### config.mk
export PLATFORM = asap7
export DESIGN_NAME = wm_key_ctrl
export DESIGN_NICKNAME = d
export VERILOG_FILES = /design/src/rtl/wm_key_ctrl.sv
export SDC_FILE = /design/constraint.sdc
export NUM_CORES = 1
export LEC_CHECK = 0
export ABC_AREA = 1
export BUFFER_PORTS_ARGS = -buffer_cell BUFx2_ASAP7_75t_R
export CAP_MARGIN = 20
export CORE_MARGIN = 1
export CORE_UTILIZATION = 55
export CORNER = TC
export DETAILED_ROUTE_END_ITERATION = 6
export PLACE_DENSITY_LB_ADDON = 0.05
export SLEW_MARGIN = 0
export SYNTH_ARGS = -nofsm -noshare
export SYNTH_HDL_FRONTEND = slang
export SYNTH_SLANG_ARGS = --single-unit
export TNS_END_PERCENT = 100
### constraint.sdc
# times in ps, capacitances in fF
create_clock -name clk -period 420 [get_ports clk]
set_input_delay 105 -clock clk [delete_from_list [all_inputs] [get_ports clk]]
set_output_delay 105 -clock clk [all_outputs]
set_load 1 [all_outputs]
### src/rtl/wm_key_ctrl.sv
// Washing-machine panel input controller: per-key sync/debounce, selection
// rotation for the four option keys, and the start/pause/abort state machine.

module wm_key_db #(
  parameter int DEBOUNCE_MS = 20
) (
  input  logic clk,
  input  logic rstn,
  input  logic tick,
  input  logic key_n,
  output logic stable,
  output logic press,
  output logic rel
);
  localparam int DW = $clog2(DEBOUNCE_MS + 1);

  logic          s1, s2;
  logic [DW-1:0] cnt;

  always_ff @(posedge clk or negedge rstn) begin
    if (!rstn) begin
      s1     <= 1'b1;
      s2     <= 1'b1;
      stable <= 1'b1;
      cnt    <= '0;
      press  <= 1'b0;
      rel    <= 1'b0;
    end else begin
      s1    <= key_n;
      s2    <= s1;
      press <= 1'b0;
      rel   <= 1'b0;
      if (tick) begin
        if (s2 != stable) begin
          if (cnt == DW'(DEBOUNCE_MS - 1)) begin
            stable <= s2;
            cnt    <= '0;
            press  <= ~s2;
            rel    <= s2;
          end else begin
            cnt <= cnt + 1'b1;
          end
        end else begin
          cnt <= '0;
        end
      end
    end
  end
endmodule

module wm_key_ctrl #(
  parameter int CNT_1MSEC   = 125000,
  parameter int DEBOUNCE_MS = 20,
  parameter int LONG_MS     = 1000
) (
  input  logic       clk,
  input  logic       rstn,
  input  logic       key_course_n,
  input  logic       key_water_n,
  input  logic       key_temp_n,
  input  logic       key_repeat_n,
  input  logic       key_start_n,
  output logic [2:0] course_sel,
  output logic [2:0] water_sel,
  output logic [2:0] temp_sel,
  output logic [1:0] repeat_cnt,
  output logic [1:0] run_state,
  output logic       start_pulse,
  output logic       abort_pulse
);
  localparam int NUM_KEYS = 5;
  localparam int K_START  = 4;
  localparam int MSW      = (CNT_1MSEC > 1) ? $clog2(CNT_1MSEC) : 1;
  localparam int HW       = $clog2(LONG_MS + 1);

  typedef enum logic [1:0] {IDLE = 2'd0, RUN = 2'd1, PAUSE = 2'd2} state_t;

  logic [MSW-1:0]      ms_cnt;
  logic                tick_1ms;
  logic [NUM_KEYS-1:0] key_n, stable, press, rel;
  logic [HW-1:0]       hold;
  logic                long_ev, short_rel;
  state_t              state_q, state_d;
  logic                start_d, abort_d;
  logic                unused_keys;

  assign tick_1ms = (ms_cnt == MSW'(CNT_1MSEC - 1));

  always_ff @(posedge clk or negedge rstn) begin
    if (!rstn)         ms_cnt <= '0;
    else if (tick_1ms) ms_cnt <= '0;
    else               ms_cnt <= ms_cnt + 1'b1;
  end

  assign key_n = {key_start_n, key_repeat_n, key_temp_n, key_water_n, key_course_n};

  for (genvar g = 0; g < NUM_KEYS; g++) begin : g_key
    wm_key_db #(.DEBOUNCE_MS(DEBOUNCE_MS)) u_db (
      .clk   (clk),
      .rstn  (rstn),
      .tick  (tick_1ms),
      .key_n (key_n[g]),
      .stable(stable[g]),
      .press (press[g]),
      .rel   (rel[g])
    );
  end

  assign unused_keys = ^{stable[K_START-1:0], rel[K_START-1:0], press[K_START]};

  // Saturating hold timer; a release seen with hold==LONG_MS is the tail of a long press
  always_ff @(posedge clk or negedge rstn) begin
    if (!rstn) begin
      hold    <= '0;
      long_ev <= 1'b0;
    end else if (!stable[K_START]) begin
      long_ev <= 1'b0;
      if (tick_1ms && hold != HW'(LONG_MS)) begin
        hold    <= hold + 1'b1;
        long_ev <= (hold == HW'(LONG_MS - 1));
      end
    end else begin
      hold    <= '0;
      long_ev <= 1'b0;
    end
  end

  assign short_rel = rel[K_START] && (hold < HW'(LONG_MS));

  always_ff @(posedge clk or negedge rstn) begin
    if (!rstn) begin
      course_sel <= 3'b001;
      water_sel  <= 3'b010;
      temp_sel   <= 3'b100;
      repeat_cnt <= 2'd1;
    end else if (state_q == IDLE) begin
      if (press[0]) course_sel <= {course_sel[1:0], course_sel[2]};
      if (press[1]) water_sel  <= {water_sel[1:0], water_sel[2]};
      if (press[2]) temp_sel   <= {temp_sel[1:0], temp_sel[2]};
      if (press[3]) repeat_cnt <= (repeat_cnt == 2'd3) ? 2'd1 : repeat_cnt + 2'd1;
    end
  end

  always_ff @(posedge clk or negedge rstn) begin
    if (!rstn) begin
      state_q     <= IDLE;
      start_pulse <= 1'b0;
      abort_pulse <= 1'b0;
    end else begin
      state_q     <= state_d;
      start_pulse <= start_d;
      abort_pulse <= abort_d;
    end
  end

  always_comb begin
    state_d = state_q;
    start_d = 1'b0;
    abort_d = 1'b0;
    if (long_ev && state_q != IDLE) begin
      state_d = IDLE;
      abort_d = 1'b1;
    end else if (short_rel) begin
      case (state_q)
        IDLE:    begin state_d = RUN; start_d = 1'b1; end
        RUN:     state_d = PAUSE;
        PAUSE:   state_d = RUN;
        default: state_d = IDLE;
      endcase
    end
  end

  assign run_state = state_q;
endmodule

==> results of run 1 <==
[worst min-delay path by stage]
stage	slack [ps]	depth (start not counted)	from	end
final	35	1	key_start_n	g_key[4].u_db.s1
after global routing	29	1	key_repeat_n	g_key[3].u_db.s1
after CTS	33	1	key_course_n	g_key[0].u_db.s1
after detailed placement	48	1	g_key[2].u_db.s1	g_key[2].u_db.s2
after global placement	48	1	g_key[3].u_db.s1	g_key[3].u_db.s2
after floorplan	47	1	g_key[0].u_db.s1	g_key[0].u_db.s2
[power by group]
part	internal [mW]	switching (mW)
sequential	0.143	0.000950
combinational	0.00358	0.0133
clock	0.0562	0.0911
total	0.203	0.105
[cell families after synthesis]
| group | count (synthesis) |
|---|---|
| xor+xnor | 17 |
| other cells | 1 |
| simple gates | 230 |
| flops | 88 |
| compound gates | 98 |
| buf+inv | 99 |
[routing by layer]
layer	vias up	part of all wire [%]	global-route usage (%)
M1	1806	-	-
M2	2550	40	17.9
M3	146	52	17.2
M4	22	6.0	2.19
M5	0	1.9	2.31
M6	0	0	0
M7	-	0	0
[state kept, by name (all words and copies together), names as in the netlist, 3 cells and up]
| name | cells |
|---|---|
| g_key.u_db.press | 4 |
| ms_cnt | 17 |
| g_key.u_db.cnt | 25 |
| water_sel | 3 |
| g_key.u_db.s1 | 5 |
| temp_sel | 3 |
| g_key.u_db.stable | 5 |
| course_sel | 3 |
| g_key.u_db.s2 | 5 |
| hold | 10 |
[per-stage QoR]
step	util (%)	hold slack, ps	cell area, um^2	cells
2_1_floorplan	-	46.6	78.2	620
3_3_place_gp	62.4	48.1	81.7	718
3_5_place_dp	62.4	48.4	81.7	718
4_1_cts	63.6	33.0	83.4	734
5_1_grt	63.6	29.5	83.4	734
6_report	63.6	35.2	83.4	734
[cells in the mapped netlist]
cell type	count
DFFASRHQNx1	88
INVx1	87
NOR2x1	71
NAND2x1	70
OAI21x1	36
AOI21x1	25
AND3x1	21
OA21x2	19
AO21x1	18
XOR2x2	12
AND2x2	11
NAND3x1	11
NOR3x1	11
OR3x1	11
OR2x2	8
BUFx2	5
XNOR2x2	5
AND4x1	4
OR4x1	4
BUFx3	3
BUFx4f	3
NAND2x2	3
NOR2x2	2
NOR3x2	2
BUFx6f	1
NAND3x2	1
TIEHIx1	1
[cell type report]
| cell class | count | area (um^2) |
|---|---|---|
| Multi-Input combinational cell | 345 | 36.1 |
| Inverter | 87 | 3.81 |
| Tap cell | 84 | 2.45 |
| Clock buffer | 11 | 1.17 |
| Clock inverter | 5 | 0.496 |
| Timing Repair Buffer | 26 | 2.16 |
| Sequential cell | 88 | 33.4 |
| Fill cell | 703 | 47.7 |
| Tie cell | 88 | 3.85 |
[critical path, stage by stage (launching register included)]
cell and delay [ps]:
DFFASRHQNx1 82, INVx1 29, NOR2x1 18, NAND3x1 24, NOR2x2 19, NAND2x2 45, OAI21x1 51, NAND2x1 28
NAND2x1 11
==> results by group, run 1 <==
Layout
  – Commonest cells after routing, fill and taps aside: 88 x DFFASRHQNx1, 88 x TIEHIx1, 87 x INVx1, 71 x NOR2x1, 70 x NAND2x1
  – Share of final-layout standard cells stronger than drive strength 1: 16.2%
  – Net total in the final layout: 652
  – Ant. Diodes: 0
  – Synthesis-to-finish area growth: 12.0%

STA
  – Final critical path time including I/O delays and setup: 317 ps
  – Total Neg Setup Slack: 0 ps
  – Final worst-path setup slack: 103 ps
  – RSZ-0062 raised after global routing: false
  – Highest Clock Rate: 3150 MHz
  – Final Skew: 4.67 ps
  – Final worst-path cycle share: 75.6%
  – Worst slew pin tran: 171 ps
  – Final setup violation count: 0
  – Number of hold violations in the final report: 0
  – Total count of max-transition violations in the final report: 0
  – Max_slew headroom: 46.4%

Clock network
  – Setup bufs post-CTS: 0
  – Clock buffer count from CTS: 9
  – Post-CTS clock slew at the launch and capture registers of the worst setup and hold paths: 28 ps
  – H-tree depth reported by CTS: 3
  – Clock tree root buffer cell: BUFx4
  – CTS tree: built
  – Number of sinks on the clock net: 88
  – Clk Latency, worst-skew pair: 66 ps
  – Max Root-Sink Buffers: 2
  – Quantity of hold-fixing buffers added after cts: 0
  – Resized cells post-CTS: 0

Critical path
  – Launching point of the worst reg2reg path: ms_cnt[9]
  – Crit. End Element: flop
  – Slack of the worst reg-to-reg path: 103 ps
  – Critical Setup Path Class: reg -> reg
  – Capture point of the worst reg-to-reg path: hold[5]
  – Crit-path max FO: 17
  – Startpoint class of the critical path: flop
  – Critical path data required time: 481 ps
  – CP arrival: 379 ps
  – Worst setup path start: ms_cnt[9]
  – Critical Path Sink: hold[5]
  – Cell count of the worst reg-to-reg path: 8

Synth
  – Count of cell types in the netlist: 27
  – Synthesized-area fraction occupied by ao, oa, aoi and oai cells: 14.3%
  – Fraction of the mapped netlist area in simple logic gates: 30.6%
  – Cells after synthesis: 533
  – Per-instance average area after synthesis: 0.140 um^2
  – Area share of the leading cell type in the synthesized netlist: 44.8%
  – Most area-hungry cell type in the Yosys netlist: DFFASRHQNx1
  – Post-synthesis register bit count: 88
  – Share of the yosys chip area belonging to registers: 44.8%
  – Netlist Area Pre-Place: 74.4 um^2
  – Dominant combinational cell family by area after synthesis: simple AND/OR/NAND/NOR gates
  – Post-synthesis adder-cell area fraction: 0%
  – Yosys warns: 1
  – Top cells by area, synth: DFFASRHQNx1 45%, NOR2x1 8.3%, NAND2x1 8.2%
  – Share of the synthesized netlist area taken by xor and xnor gates: 3.66%

Run status
  – Status: completed

Global route
  – Global-route wire length before repair: 1.93 mm
  – Vias in the first global route: 4444
  – GRT Residual Overflow: 0
  – Largest net degree at the start of global routing: 45
  – Overall fraction of global-route tracks in use: 8.12%

Detailed routing
  – First-pass detailed-route iteration total: 3
  – Routed length on M2: 449 um
  – Final Routed Wirelength: 1.14 mm
  – Via count: 4524
  – Count of unresolved DRC violations after routing: 0
  – Violation count after the first detailed-route iteration: 76
  – Routed wl M3: 594 um
  – Antenna Nets Post-Route: 0
  – Post-DR vias/cell: 6.16
  – Drt wl/cell: 1.55 um
  – Sum of M4 wire segment lengths after detailed routing: 68 um

Power and ir drop
  – P per Cell Area: 3700 mW/mm^2
  – Worst IR Drop VDD: 0.00153 V
  – Leakage power summed over all cells: 58.7 nW
  – Sum of internal, switching and leakage power: 0.308 mW

Run
  – Number of max-cap violations: 0

Placement
  – I/O Buffers: 21
  – Routability-driven placement congestion ratio: 0.511
  – Minimum setup slack after placement: 110 ps
  – Post-detailed-placement half-perimeter wirelength: 832 um

Hold path
  – Worst min path class: in -> reg

Floorplan
  – Floorplan row count: 42
  – Die X: 13.6 um
  – I/O pin total: 22
  – Initial standard-cell utilization of the core: 56.8%
  – Core box area: 131 um^2
  – Die area: 186 um^2
  – Die Y-Extent: 13.6 um
No activity file was read; power rests on OpenSTA's default activity.
==> run 2: changes to the inputs <==
Clock period 420 ps to 315 ps, I/O delays scaled along.
==> run 2 against run 1 <==
Against the previous run:
- first-iteration DRC count rose by 16%
- maximum frequency rose by 9.8%
- core utilization rose by 0.53 points
- combinational power rose by 33%
- count of clock-buffer cells in the layout did not move
- setup slack got worse by 77 ps
- sequential share of layout area fell by 0.33 points
==> results by group, run 2 (same netlist as run 1, synthesis figures left out) <==
Run status
  – Status: completed

Layout
  – Ant. Diodes: 0
  – Commonest cells after routing, fill and taps aside: 88 x DFFASRHQNx1, 88 x TIEHIx1, 87 x INVx1, 71 x NOR2x1, 70 x NAND2x1
  – Cell Count, Final, Fillers Out: 739
  – Finished Cell Area: 84.1 um^2
  – Synthesis-to-finish area growth: 13.0%
  – Net total in the final layout: 657
  – Fill cell count: 721
  – Share of final-layout standard cells stronger than drive strength 1: 16.8%
  – Final core occ: 64.2%
  – Largest registers: g_key.u_db.cnt (25), ms_cnt (17), hold (10)
  – Register ranked first by flip-flop count: g_key.u_db.cnt
  – Number of flip-flops in the largest register: 25

Power and ir drop
  – P per Cell Area: 4920 mW/mm^2
  – Leakage power summed over all cells: 60.4 nW
  – Worst IR Drop VDD: 0.00216 V

Detailed routing
  – Count of unresolved DRC violations after routing: 0
  – First-pass detailed-route iteration total: 2
  – Post-DR vias/cell: 6.21
  – Final Routed Wirelength: 1.11 mm
  – Drt wl/cell: 1.51 um
  – Via count: 4588
  – Antenna Nets Post-Route: 0
  – Violation count after the first detailed-route iteration: 88

Floorplan
  – Initial standard-cell utilization of the core: 56.8%
  – Core box area: 131 um^2
  – Die area: 186 um^2
  – Floorplan row count: 42
  – I/O pin total: 22
  – Die Y-Extent: 13.6 um
  – Die X: 13.6 um

STA
  – Max_slew headroom: 67.7%
  – Total Neg Setup Slack: 0 ps
  – Total count of max-transition violations in the final report: 0
  – Worst slew pin tran: 103 ps
  – RSZ-0062 raised after global routing: false
  – Highest Clock Rate: 3460 MHz
  – Number of hold violations in the final report: 0
  – Final worst-path cycle share: 91.8%
  – Final Skew: 5.38 ps
  – Final critical path time including I/O delays and setup: 289 ps
  – Final setup violation count: 0

Clock network
  – Quantity of hold-fixing buffers added after cts: 0
  – Clk Latency, worst-skew pair: 66 ps
  – Clock buffer count from CTS: 9
  – Setup bufs post-CTS: 0
  – CTS tree: built
  – Number of sinks on the clock net: 88
  – H-tree depth reported by CTS: 3
  – Max Root-Sink Buffers: 2
  – Clock tree root buffer cell: BUFx4
  – Resized cells post-CTS: 0
  – Post-CTS clock slew at the launch and capture registers of the worst setup and hold paths: 29 ps

Critical path
  – Launching point of the worst reg2reg path: ms_cnt[9]
  – Worst path depth: 8
  – Cells along the critical path: INVx1 > NOR2x1 > NAND3x1 > NOR2x2 > NAND2x2 > BUFx3 > NOR2x1 > AOI21x1
  – Slack of the worst reg-to-reg path: 26 ps
  – Crit-path max FO: 16
  – Startpoint class of the critical path: flop
  – Capture point of the worst reg-to-reg path: g_key[2].u_db.cnt[0]
  – Critical path data required time: 361 ps
  – Critical Setup Path Class: reg -> reg
  – CP max stage delay: 83 ps
  – Crit. End Element: flop
  – Critical Path Sink: g_key[2].u_db.cnt[0]
  – Worst setup path start: ms_cnt[9]
  – Buffers plus inverters on the worst setup path: 2
  – Cell count of the worst reg-to-reg path: 8
  – Cell type with the highest occurrence count on the critical path: NOR2x1
  – Largest delay contributor family on the critical path: simple AND/OR/NAND/NOR gates
  – Critical-path cell with the highest stage delay: DFFASRHQNx1
  – CP arrival: 336 ps

Global route
  – Global-route wire length before repair: 1.94 mm
  – Overall fraction of global-route tracks in use: 8.05%
  – Largest net degree at the start of global routing: 29
  – Vias in the first global route: 4387
  – GRT Residual Overflow: 0

Placement
  – I/O Buffers: 21
  – Placed Instances: 723
  – Post-detailed-placement half-perimeter wirelength: 846 um
  – Routability-driven placement congestion ratio: 0.523
  – Placed Area: 82.3 um^2

Run
  – Number of max-cap violations: 0

Hold path
  – Worst min path class: in -> reg
  – Min-delay src: key_temp_n
## run 2: stage by stage
stage / total power, mW / worst slack [ps] / hold slack [ps]
after floorplan: 0.210 / 42.6 / 46.6
after global placement: 0.221 / 36.6 / 46.7
after detailed placement: 0.221 / 25.5 / 46.9
after CTS: 0.418 / 27.5 / 6.90
after global routing: 0.430 / 13.6 / 3.43
final: 0.414 / 25.8 / 8.59
## run 2: area by class of cell
type | instances | area [um^2] | share of cell area (%)
inverters | 87 | 3.81 | 4.53
repair buffers | 31 | 2.77 | 3.29
clock inverters | 5 | 0.481 | 0.572
flip-flops and latches | 88 | 33.4 | 39.7
well taps | 84 | 2.45 | 2.91
clock buffers | 11 | 1.27 | 1.51
multi-input cells | 345 | 36.1 | 42.9
tie cells | 88 | 3.85 | 4.58
## run 2: layer usage
| metal | global-route usage (%) | wire length [um] |
|---|---|---|
| M7 | 0 | 0 |
| M6 | 0 | 0 |
| M5 | 2.40 | 22 |
| M4 | 1.86 | 72 |
| M3 | 16.8 | 578 |
| M2 | 18.3 | 440 |
## run 2: worst min path at each step
stage / endpoint / slack, ps / cells after the start
4_1_cts: g_key[2].u_db.s1 / 7 / 1
2_1_floorplan: g_key[0].u_db.s2 / 47 / 1
3_3_place_gp: g_key[1].u_db.s2 / 47 / 1
3_5_place_dp: g_key[1].u_db.s2 / 47 / 1
6_report: g_key[2].u_db.s1 / 9 / 1
5_1_grt: g_key[2].u_db.s1 / 3 / 1
## run 2: power by group
part           switching, mW  total (mW)  internal [mW]
clock network          0.117       0.199         0.0816
logic                 0.0176      0.0226        0.00499
registers            0.00128       0.192          0.191
==> run 3: changes to the inputs <==
Settings changed: PLACE_DENSITY_LB_ADDON 0.05 to 0.1, SETUP_SLACK_MARGIN set to 15.0.
==> run 3 against run 2 <==
Against the previous run:
- final cell count unchanged
- power down 0.87%
- critical path type unchanged
- critical path depth is 1 lower
- core utilization down 0.056 points
- non-clock buffer count is the same
- clock power about the same
==> results by group, run 3 (same netlist as run 1, synthesis figures left out) <==
Layout
  – Register ranked first by flip-flop count: g_key.u_db.cnt
  – Number of flip-flops in the largest register: 25
  – Fill cell count: 698
  – Synthesis-to-finish area growth: 12.9%
  – Share of final-layout standard cells stronger than drive strength 1: 16.8%
  – Largest registers: g_key.u_db.cnt (25), ms_cnt (17), hold (10)
  – Ant. Diodes: 0
  – Commonest cells after routing, fill and taps aside: 88 x DFFASRHQNx1, 88 x TIEHIx1, 87 x INVx1, 71 x NOR2x1, 70 x NAND2x1
  – Net total in the final layout: 657

STA
  – Worst slew pin tran: 91.2 ps
  – Total count of max-transition violations in the final report: 0
  – Number of hold violations in the final report: 0
  – Final setup violation count: 0
  – RSZ-0062 raised after global routing: false
  – Final worst-path cycle share: 89.6%
  – Final critical path time including I/O delays and setup: 282 ps
  – Final worst hold slack: 9.98 ps
  – Highest Clock Rate: 3540 MHz
  – Max_slew headroom: 71.5%
  – Total Neg Setup Slack: 0 ps
  – Final Skew: 4.76 ps

Global route
  – Vias in the first global route: 4314
  – Largest net degree at the start of global routing: 32
  – GRT Residual Overflow: 0
  – Overall fraction of global-route tracks in use: 8.13%
  – Global-route wire length before repair: 1.94 mm

Critical path
  – Startpoint class of the critical path: flop
  – Crit. End Element: flop
  – Largest delay contributor family on the critical path: simple AND/OR/NAND/NOR gates
  – CP arrival: 329 ps
  – CP max stage delay: 94 ps
  – Buffers plus inverters on the worst setup path: 0
  – Critical Setup Path Class: reg -> reg
  – Critical path data required time: 362 ps
  – Critical-path cell with the highest stage delay: DFFASRHQNx1
  – Crit-path max FO: 8
  – Cells along the critical path: NAND2x2 > NOR2x1 > NAND2x2 > NOR3x2 > AOI21x1 > NAND2x1 > NAND2x1

Clock network
  – Max Root-Sink Buffers: 2
  – Setup bufs post-CTS: 0
  – Quantity of hold-fixing buffers added after cts: 0
  – CTS tree: built
  – Clk Latency, worst-skew pair: 66 ps
  – Number of sinks on the clock net: 88
  – Resized cells post-CTS: 0
  – H-tree depth reported by CTS: 3
  – Post-CTS clock slew at the launch and capture registers of the worst setup and hold paths: 27 ps
  – Clock buffer count from CTS: 9
  – Clock tree root buffer cell: BUFx4

Power and ir drop
  – P per Cell Area: 4880 mW/mm^2
  – Worst IR Drop VDD: 0.00226 V
  – Leakage power summed over all cells: 60.5 nW

Run
  – Number of max-cap violations: 0

Detailed routing
  – Via count: 4654
  – Antenna Nets Post-Route: 0
  – Count of unresolved DRC violations after routing: 0
  – Drt wl/cell: 1.53 um
  – Final Routed Wirelength: 1.13 mm
  – Post-DR vias/cell: 6.30
  – First-pass detailed-route iteration total: 3
  – Violation count after the first detailed-route iteration: 73

Floorplan
  – Floorplan row count: 42
  – Die X: 13.6 um
  – Die area: 186 um^2
  – Core box area: 131 um^2
  – Initial standard-cell utilization of the core: 56.8%
  – I/O pin total: 22
  – Die Y-Extent: 13.6 um

Placement
  – I/O Buffers: 21
  – Routability-driven placement congestion ratio: 0.548
  – Post-detailed-placement half-perimeter wirelength: 841 um

Hold path
  – Worst min path class: in -> reg

Run status
  – Status: completed
[run 3: changes by cell type in the layout (fill, tap and decap cells not counted)]
| cell | change |
|---|---|
| BUFx3 | -1 |
| INVx4 | -1 |
| INVx3 | +1 |
| INVx5 | +1 |
| BUFx6f | +2 |
| INVx6 | -2 |
| BUFx10 | -1 |
| BUFx2 | +1 |
[run 3: cell type report]
cell class	count	area [um^2]	share of cell area, %
clock buffer	12	1.34	1.60
clock inverter	4	0.335	0.399
inverter	87	3.81	4.53
multi-input combinational	345	36.1	43.0
sequential	88	33.4	39.7
tap	84	2.45	2.92
tie	88	3.85	4.58
timing repair buffer	31	2.77	3.30
[run 3: where the power goes]
part           internal (mW)  switching, mW
sequential             0.191        0.00130
clock                 0.0818          0.114
combinational        0.00453         0.0176
total                  0.277          0.133
[run 3: per-stage QoR]
step / cells / utilization (%) / cell area, um^2 / power (mW) / setup slack [ps]
6_report: 739 / 64.1 / 84.0 / 0.410 / 32.8
4_1_cts: 739 / 64.1 / 84.0 / 0.413 / 31.7
3_5_place_dp: 723 / 62.8 / 82.3 / 0.221 / 31.7
3_3_place_gp: 723 / 62.8 / 82.3 / 0.221 / 36.7
2_1_floorplan: 620 / - / 78.2 / 0.210 / 42.6
5_1_grt: 739 / 64.1 / 84.0 / 0.426 / 19.7
[run 3: final timing paths]
| check | from | endpoint | slack (ps) | depth (start not counted) |
|---|---|---|---|---|
| worst max-delay path | ms_cnt[10] | hold[6] | 33 | 7 |
| worst min-delay path | key_start_n | g_key[4].u_db.s1 | 10 | 1 |
| worst max register to register | ms_cnt[10] | hold[6] | 33 | 7 |
| worst min register to register | g_key[4].u_db.s1 | g_key[4].u_db.s2 | 44 | 1 |
| max in group asynchronous | rstn | g_key[4].u_db.s2 | 204 | 2 |
| min in group asynchronous | rstn | g_key[3].u_db.cnt[0] | 12 | 1 |
[run 3: metal layers]
layer | up-vias | routed length (um) | track usage (%)
M1 | 1816 | - | -
M4 | 23 | 74 | 1.75
M5 | 0 | 29 | 2.97
M6 | 0 | 0 | 0
M3 | 180 | 585 | 16.9
M7 | - | 0 | 0
M2 | 2635 | 440 | 18.2
